<file path="src/rtl/alu_ctrl_decode_q.sv">
// Queued ALU/datapath control decoder: valid/ready intake, DEPTH-entry control-word FIFO, flush, sticky halt FSM.
// Optional macro ALU_CTRL_ILLEGAL_TRAP_EN: illegal opcodes also set halt and stop intake like a halt word.
module alu_ctrl_decode_q #(
  parameter int DEPTH = 4,
  parameter int TAG_W = 16
) (
  input  logic                     clk,
  input  logic                     rst,
  input  logic                     in_valid,
  output logic                     in_ready,
  input  logic [4:0]               in_opcode,
  input  logic [1:0]               in_op_ext,
  input  logic [TAG_W-1:0]         in_tag,
  output logic                     out_valid,
  input  logic                     out_ready,
  output logic [15:0]              out_ctrl,
  output logic [TAG_W-1:0]         out_tag,
  input  logic                     flush,
  input  logic                     resume,
  output logic                     halted,
  output logic [$clog2(DEPTH):0]   count
);

  localparam int PW = $clog2(DEPTH);
  localparam int CW = PW + 1;
  localparam logic [CW-1:0] DEPTH_C = CW'(DEPTH);

  typedef enum logic {RUN, HALTED} state_t;

  state_t           state_q;
  logic [PW-1:0]    wptr_q, rptr_q;
  logic [CW-1:0]    count_q;
  logic [15:0]      ctrl_mem [DEPTH];
  logic [TAG_W-1:0] tag_mem  [DEPTH];

  logic        push, pop;
  logic [15:0] dec_word;

  function automatic logic [15:0] decode(input logic [4:0] op, input logic [1:0] ext);
    logic [15:0] w;
    w = '0;
    casez (op)
      5'b00000: w[15] = 1'b1;
      5'b00001: w = '0;
      5'b001??: w[11] = 1'b1;
      5'b011??: begin w[10] = 1'b1; w[9:8] = op[1:0]; end
      5'b10000: begin w[13] = 1'b1; w[1] = 1'b1; end
      5'b10001: begin w[14] = 1'b1; w[12] = 1'b1; w[1] = 1'b1; end
      5'b010??: begin w[14] = 1'b1; w[1] = 1'b1; w[7:5] = {1'b0, op[1:0]}; end
      5'b11011: begin w[14] = 1'b1; w[7:5] = {1'b1, ext}; end
      5'b11001: begin
        w[14] = 1'b1;
        case (ext)
          2'b01:   begin w[4] = 1'b1; w[2] = 1'b1; end
          2'b10:   w[7:5] = 3'b011;
          2'b11:   begin w[7:5] = 3'b001; w[3] = 1'b1; end
          default: w[7:5] = 3'b000;
        endcase
      end
      default: begin
        w[0] = 1'b1;
`ifdef ALU_CTRL_ILLEGAL_TRAP_EN
        w[15] = 1'b1;
`endif
      end
    endcase
    return w;
  endfunction

  always_comb begin
    dec_word  = decode(in_opcode, in_op_ext);
    out_valid = (count_q != '0);
    pop       = out_valid & out_ready;
    // A same-cycle pop frees a slot, so a full queue can still accept.
    in_ready  = ~rst & ~flush & (state_q == RUN) & ((count_q != DEPTH_C) | pop);
    push      = in_valid & in_ready;
    out_ctrl  = out_valid ? ctrl_mem[rptr_q] : '0;
    out_tag   = out_valid ? tag_mem[rptr_q]  : '0;
    halted    = (state_q == HALTED);
    count     = count_q;
  end

  always_ff @(posedge clk) begin
    if (rst) begin
      state_q <= RUN;
      wptr_q  <= '0;
      rptr_q  <= '0;
      count_q <= '0;
    end else begin
      if (flush) begin
        wptr_q  <= '0;
        rptr_q  <= '0;
        count_q <= '0;
      end else begin
        if (push) begin
          ctrl_mem[wptr_q] <= dec_word;
          tag_mem[wptr_q]  <= in_tag;
          wptr_q           <= wptr_q + PW'(1);
        end
        if (pop) rptr_q <= rptr_q + PW'(1);
        count_q <= count_q + CW'(push) - CW'(pop);
      end
      case (state_q)
        RUN:     if (push && dec_word[15]) state_q <= HALTED;
        HALTED:  if (resume) state_q <= RUN;
        default: state_q <= RUN;
      endcase
    end
  end

endmodule

</file>
<file path="config.mk">
export PLATFORM = ihp-sg13g2
export DESIGN_NAME = alu_ctrl_decode_q
export DESIGN_NICKNAME = d
export VERILOG_FILES = /design/src/rtl/alu_ctrl_decode_q.sv
export SDC_FILE = /design/constraint.sdc
export NUM_CORES = 1
export LEC_CHECK = 0
export BUFFER_PORTS_ARGS = -buffer_cell sg13g2_buf_2
export CAP_MARGIN = 30
export CELL_PAD_IN_SITES_DETAIL_PLACEMENT = 2
export CELL_PAD_IN_SITES_GLOBAL_PLACEMENT = 2
export CORE_MARGIN = 30
export CORE_UTILIZATION = 40
export DETAILED_ROUTE_END_ITERATION = 12
export GPL_TIMING_DRIVEN = 1
export PLACE_DENSITY_LB_ADDON = 0.1
export SLEW_MARGIN = 5
export SYNTH_ARGS = -nofsm -noshare
export SYNTH_HDL_FRONTEND = slang
export SYNTH_SLANG_ARGS = --single-unit
</file>
<file path="constraint.sdc">
create_clock -name clk -period 2.8 [get_ports clk]
set_input_delay 0.28 -clock clk [delete_from_list [all_inputs] [get_ports clk]]
set_output_delay 0.28 -clock clk [all_outputs]
set_load 0.01 [all_outputs]
</file>
* Word level (Yosys, flattened, before mapping)
Memory sizes are Yosys's and may differ from the RTL's. A register that Yosys moved wholly into a read port is not among the register bits.
Index checks and enable logic that the tools add are counted.
** Word-level totals
- Bits in latches :: 0
- Memory bits (read-only) :: 0
- Bits in registers :: 8
- Memories :: 2
- Memory bits (writable) :: 128
** Memories
- ctrl_mem :: words 4, width 16, rd ports 1, clocked after Yosys merged registers in 1, wr ports 1, line 33 : logic [15:0] ctrl_mem [DEPTH];
- tag_mem :: words 4, width 16, rd ports 1, clocked after Yosys merged registers in 1, wr ports 1, line 34 : logic [TAG_W-1:0] tag_mem [DEPTH];
** Operators by class
- $lt $le $gt $ge :: 0
- Div/mod/pow operators :: 0
- Bitwise operators :: 9
- Add/subtract/negate cells :: 4
- Equality and inequality tests :: 12
- Reductions and logical operators :: 7
- Shift-type cells :: 0
- Multipliers :: 0
- Mux-type cells :: 26
** Operator list (number)
- $mux W16 :: 2
- $eq A5 B5 Y1 const B :: 4
- $mux W1 :: 15
- $pmux W3 S3 :: 1
- $reduce_or A9 Y1 :: 1
- $mux W2 :: 4
- $eq A3 B2 Y1 const B :: 2
- $mux W3 :: 2
- $and A1 B1 Y1 :: 5
- $eq A5 B1 Y1 const B :: 1
- $logic_not A5 Y1 :: 1
- $add A2 B1 Y2 const B :: 2
- $eq A2 B2 Y1 const B :: 2
- $pmux W2 S2 :: 1
- $reduce_or A4 Y1 :: 1
- $add A3 B1 Y3 :: 1
- $eq A3 B1 Y1 const B :: 1
- $ne A3 B3 Y1 const B :: 1
- $not A1 Y1 :: 3
- $reduce_bool A3 Y1 :: 1
- $reduce_or A3 Y1 :: 1
- $sub A3 B1 Y3 :: 1
- $eq A2 B1 Y1 const B :: 1
- $pmux W1 S2 :: 1
- 3 further kinds :: 3

* Longest topological paths before layout
Gate-level depths: netlist (run 1).
- Depth in word-level cells :: 9
- Mapped depth :: 7

* Least setup slack after synthesis (run 1)
OpenSTA, ideal clock, no wires.
- Path type :: input to register
- Start point :: input flush
- End point :: memory ctrl_mem[3][5]
- Stages on the path :: 7
- Buffers on the path :: 3
- Arrival :: 1.107 ns
- Path slack :: 1.570 ns
- Cell sequence :: or2_1 buf_4 a21oi_2 and4_1 buf_4 buf_8 mux2_1
** Between the ends
- Longest elaborated chain between the ends :: 9
** Ends and longest elaborated chain
- start, declared :: line 18 : input logic flush,
- $not A1 Y1 :: line 75 : in_ready = ~rst & ~flush & (state_q == RUN) & ((count_q != DEPTH_C) | pop);
- $and A1 B1 Y1 (3 in a row) :: line 75
- $and A1 B1 Y1 :: line 76 : push = in_valid & in_ready;
- $mux W1 :: line 95 : if (push) begin
- $mux W1 * :: line 90 : if (flush) begin
- $mux W1 * :: line 84 : if (rst) begin
- $mux W1 (implied by the code) * :: line 96 : ctrl_mem[wptr_q] <= dec_word;
- end, declared :: line 33
Mark *: on every way between the ends. The rest lies on a longest branch, timed or not.

==> flow_summary.ini, run 1 <==
[status]
status = finished with violations
violations = fanout limit

[sta]
setup_ws_ps = 746
drv_slew = 0
hold_viol = 0
slew-limit-headroom_pct = 81.7
fmax_mhz = 487
finalCritPeriodShare_pct = 73.3
fin_setup_tns_ps = 0
whs_ps = 39.8
tightest_slew_ps = 459
setup_viol = 0
drv_fanout = 1
period_needed_ps = 2050
skew_ps = 10.6
rsz0062_at_grt = false

[cells_and_area]
layout.area.seq_sq_um = 6560
drive_gt1_share_pct = 17.0
postLayoutCoreUtil_pct = 50.3
mostFrequentLayoutCells = 134 x dfrbpq_1, 134 x tiehi, 124 x mux2_1
area_growth_pct = 24.8
nets = 731
multi_input_area_sq_um = 4490
antenna_cells = 0
fill_cells = 1690

[synthesis]
ys_types = 30
synthCells = 447
synth_top_flop_cell = dfrbpq_1
synth_top_area_cell = dfrbpq_1
syn_area_sq_um = 11600
ys_top_cells_by_area = dfrbpq_1 56%, mux2_1 19%, mux4_1 10%
syn_avg_cell_area_sq_um = 26.0
ys_seq_area_share_pct = 56.4
yosys.area.top_type_share_pct = 56.4
ys.warnings.count = 1
yosys_register_bits = 134

[clocking]
cts.sinks = 134
cts_made_buffers = 49
clkLatencyLatePin_ps = 370
cts-root-buf = buf_8
cts_resized = 0
cts_buffer_depth = 3
hold_buffers = 0
cts_tree = done
cts_setup_buffers = 0
cts_max_level = 5
cts.clk_slew.worst_paths_ps = 20

[critical_path]
arrival_ps = 1770
r2r-end = ctrl_mem[3][12]
reg2reg_from = count[0]
regToRegSetupSlack_ps = 1100
cp-start-kind = register
cp_data_required_time_ps = 2520
crit_type = register to primary output
crit_fanout = 7
worst_r2r_path_depth = 7
cp-end-kind = primary output

[power_and_ir_drop]
power_frac_clock_pct = 44.4
p_int_mw = 4.57
p_leak_nw = 983
p_sw_uw = 862
combPwrFrac_pct = 4.7
p_seq_share_pct = 50.9
ir_drop_v = 0.00521
p_per_area_nw_per_um2 = 374
p_sw_share_pct = 15.9

[worst_hold_path]
hold_end = halted
min_from = rst
whs_path_depth = 2
min_path_type = primary input to register

[floorplan]
chipWidth_um = 231
n_tap_cell = 0
start_util_pct = 40.3
dieArea_sq_um = 53200
num_io_pins = 67
rows = 45
fp.dieH_um = 231
core_sq_um = 28900

[global_routing]
grt_pass1_vias = 4749
grt_pass1_wl_um = 35400
grt_max_degree = 17
grt_use_total_pct = 5.79
grt_overflow = 0
antenna_found_initial = 0

[routing]
drt_iter0_drc = 131
vias = 4006
post_drt_via_cell_ratio = 5.67
drc = 0
detail-route-antenna-nets = 0
avgRoutedWirePerCell_um = 32.4
wl_um = 22900
drtPass1Iterations = 4

[placed_design]
place_ws_ps = 824
io_buffers = 66
dpl.hpwl_um = 17200
gp_congestion = 0.521

[flow_run]
cap_violations = 0
## metrics by stage
step                      power (mW)  area [sq um]  cells
after floorplan                 2.96         12600    580
after global placement          3.03         13000    651
after detailed placement        3.04         13000    651
after CTS                       5.46         14500    706
after global routing            5.60         14500    706
final                           5.44         14500    706
## cells in the mapped netlist, types with 7 or more instances
| master | number |
|---|---|
| mux4_1 | 31 |
| buf_8 | 12 |
| nor2b_1 | 7 |
| nor3_1 | 7 |
| buf_2 | 9 |
| inv_1 | 8 |
| mux2_1 | 124 |
| nor2_1 | 8 |
| and2_1 | 34 |
| dfrbpq_1 | 134 |
| buf_1 | 12 |
| a21oi_1 | 8 |
## registers in the layout, indices dropped and copies added, names as in the netlist, named ones only
register	count
tag_mem	64
ctrl_mem	60
count	3
rptr_q	2
wptr_q	2
halted	1
## cell families after synthesis
kind of cell / share of synthesized area [%]
AO/OA/AOI/OAI: 1.56
other: 0.0624
buffers and inverters: 5.00
AND/OR/NAND/NOR: 7.12
flip-flops: 56.4
multiplexers: 29.5
XOR/XNOR: 0.374
## layer usage
layer   up-vias  routed length [um]  GRT usage, %
Metal1     2141                   -             -
Metal2     1859               12400          14.0
Metal3        6               10400          9.58
Metal4        0                  16             0
Metal5        -                   0             0
## how the worst max path moves through the flow
| stage | start | end | cells past startpoint |
|---|---|---|---|
| 2_1_floorplan | flush | ctrl_mem[3][5] | 7 |
| 3_3_place_gp | flush | ctrl_mem[3][10] | 8 |
| 3_5_place_dp | rst | ctrl_mem[3][13] | 8 |
| 4_1_cts | register | out_tag[15] | 5 |
| 5_1_grt | register | out_tag[2] | 5 |
| 6_report | register | out_tag[15] | 5 |
## power groups by stage
| stage | Combinational, mW | Sequential, mW | Clock (mW) |
|---|---|---|---|
| 6_report | 0.255 | 2.77 | 2.41 |
| 5_1_grt | 0.282 | 2.77 | 2.54 |
| 4_1_cts | 0.256 | 2.77 | 2.44 |
| 3_5_place_dp | 0.253 | 2.79 | 0 |
| 3_3_place_gp | 0.247 | 2.78 | 0 |
| 2_1_floorplan | 0.190 | 2.77 | 0 |
## area by class of cell
class	instances	area share, %
clock buffer	49	10.4
timing repair buffer	110	6.37
inverter	8	0.300
multi-input combinational	265	30.9
clock inverter	6	0.225
tie	134	6.69
sequential	134	45.2
## worst max-delay path: stages, from the launching register on
cell and delay [ps]:
dfrbpq_1 340, buf_2 230, buf_1 320, mux4_1 330, and2_1 100, buf_2 90
No activity file was read; power rests on OpenSTA's default activity.
==> inputs of run 2 (changes only) <==
- ABC_AREA: default -> 1
- CORE_UTILIZATION: 40 -> 39
- clock period: 2.8 -> 2.1 ns (I/O delays scaled with it)
==> flow_summary.ini, run 2 <==
[status]
status = finished with violations
violations = fanout limit

[floorplan]
dieArea_sq_um = 55500
rows = 46
core_sq_um = 30500
chipWidth_um = 236
start_util_pct = 39.5
num_io_pins = 67
n_tap_cell = 0
fp.dieH_um = 236

[synthesis]
ys_seq_area_share_pct = 54.6
yosys.area.top_type_share_pct = 54.6
syn_area_sq_um = 12000
syn_avg_cell_area_sq_um = 16.0
synth_top_flop_cell = dfrbpq_1
yosys_register_bits = 134
ys_top_cells_by_area = dfrbpq_1 55%, a21oi_1 9.4%, o21ai_1 7.8%
synth_most_common_cell = dfrbpq_1
synthTopCellsByCount = 134 x dfrbpq_1, 125 x a21oi_1, 104 x o21ai_1
ys.warnings.count = 1
ys_types = 28
synthCells = 749
synth_top_area_cell = dfrbpq_1

[routing]
detail-route-antenna-nets = 0
drc = 0
drt_iter0_drc = 165
drtPass1Iterations = 4
avgRoutedWirePerCell_um = 26.7
vias = 5571
wl_um = 27400
post_drt_via_cell_ratio = 5.44

[global_routing]
grt_use_metal2_pct = 17.9
groute.layer.metal4.usage_pct = 0
grt_max_degree = 17
grt_pass1_wl_um = 42800
metal3_usage_pct = 9.88
antenna_found_initial = 0
grt_overflow = 0
gr-max-usage-layer = Metal2
grt_pass1_vias = 6205
grt_use_total_pct = 6.72

[worst_hold_path]
min_from = in_tag[2]
min_path_type = primary input to register

[critical_path]
cp-end-kind = primary output
cp_data_required_time_ps = 1890
reg2reg_from = count[2]
crit_type = register to primary output
arrival_ps = 1630
cp-start-kind = register
crit_fanout = 8

[sta]
period_needed_ps = 1840
setup_viol = 0
rsz0062_at_grt = false
fin_setup_tns_ps = 0
fmax_mhz = 543
drv_slew = 0
slew-limit-headroom_pct = 82.2
drv_fanout = 1
skew_ps = 4.07
finalCritPeriodShare_pct = 87.7
tightest_slew_ps = 447
hold_viol = 0

[clocking]
cts_made_buffers = 49
cts_setup_buffers = 0
cts-root-buf = buf_8
cts.clk_slew.worst_paths_ps = 20
cts_resized = 0
hold_buffers = 1
cts_tree = done
cts.sinks = 134
cts_max_level = 5
cts_buffer_depth = 3
clkLatencyLatePin_ps = 370

[power_and_ir_drop]
ir_drop_v = 0.00766
p_leak_nw = 1020
power_mw = 7.35
p_per_area_nw_per_um2 = 490

[cells_and_area]
mostFrequentLayoutCells = 134 x dfrbpq_1, 134 x tiehi, 125 x a21oi_1
area_growth_pct = 24.9
regMostFlops = tag_mem
largest_reg_flops = 64
nets = 1050
fin_area_sq_um = 15000
drive_gt1_share_pct = 13.0
postLayoutCoreUtil_pct = 49.3
fill_cells = 1979
antenna_cells = 0

[placed_design]
gp_congestion = 0.499
io_buffers = 66
dpl.hpwl_um = 21100
placed_cell_area_sq_um = 13500

[flow_run]
cap_violations = 0
## run 2: cell count changes after synthesis, moves of 58 or more
cell     change
o21ai_1     +99
nand2_1     +64
mux2_1     -102
inv_1       +74
nor2_1      +58
a21oi_1    +117
## run 2: path summary, 6_finish.rpt
path | endpoint | slack [ps] | cells after the start
max | out_ctrl[0] | 260 | 7
min | tag_mem[2][2] | 80 | 3
max reg2reg | tag_mem[0][11] | 500 | 9
min reg2reg | tag_mem[0][2] | 290 | 2
## run 2: cell type report
class	count	area [sq um]	area share (%)
clock inverters	6	32.7	0.218
repair buffers	137	1120	7.48
multi-input cells	475	4310	28.7
flip-flops and latches	134	6560	43.7
tie cells	134	973	6.48
inverters	90	504	3.36
clock buffers	49	1500	10.0
## run 2: cells by family (layout without fill, tap and decap cells)
family | count (synthesis) | in the layout | synth area share [%]
compound gates | 231 | 231 | 17.5
xor+xnor | 1 | 1 | 0.121
buf+inv | 139 | 282 | 9.45
flops | 134 | 134 | 54.6
mux | 22 | 22 | 3.32
other cells | 1 | 134 | 0.0604
simple gates | 221 | 221 | 15.0
## run 2: stage by stage
| stage | cells | hold slack [ps] | worst slack [ps] |
|---|---|---|---|
| 4_1_cts | 1025 | 53.4 | 221 |
| 2_1_floorplan | 882 | 266 | 955 |
| 6_report | 1025 | 76.7 | 259 |
| 3_5_place_dp | 969 | 280 | 439 |
| 3_3_place_gp | 969 | 277 | 536 |
| 5_1_grt | 1025 | 60.7 | 67.0 |
## run 2: report_power, final
group	switching, mW	total (mW)	internal (mW)
registers	0.0625	3.75	3.68
logic	0.223	0.383	0.160
clock network	0.956	3.22	2.26
## run 2: critical path, cell delays in order, from the launching register on
cell	delay (ps)
dfrbpq_1	290
inv_1	160
buf_1	190
buf_1	180
a21oi_1	100
o21ai_1	60
a21oi_1	140
buf_2	130
## run 2: routing by layer
| metal | vias up | routed length [um] | share of wire, % |
|---|---|---|---|
| Metal1 | 2971 | - | - |
| Metal2 | 2545 | 16200 | 59 |
| Metal3 | 55 | 10900 | 40 |
| Metal4 | 0 | 323 | 1.2 |
| Metal5 | - | 0 | 0 |
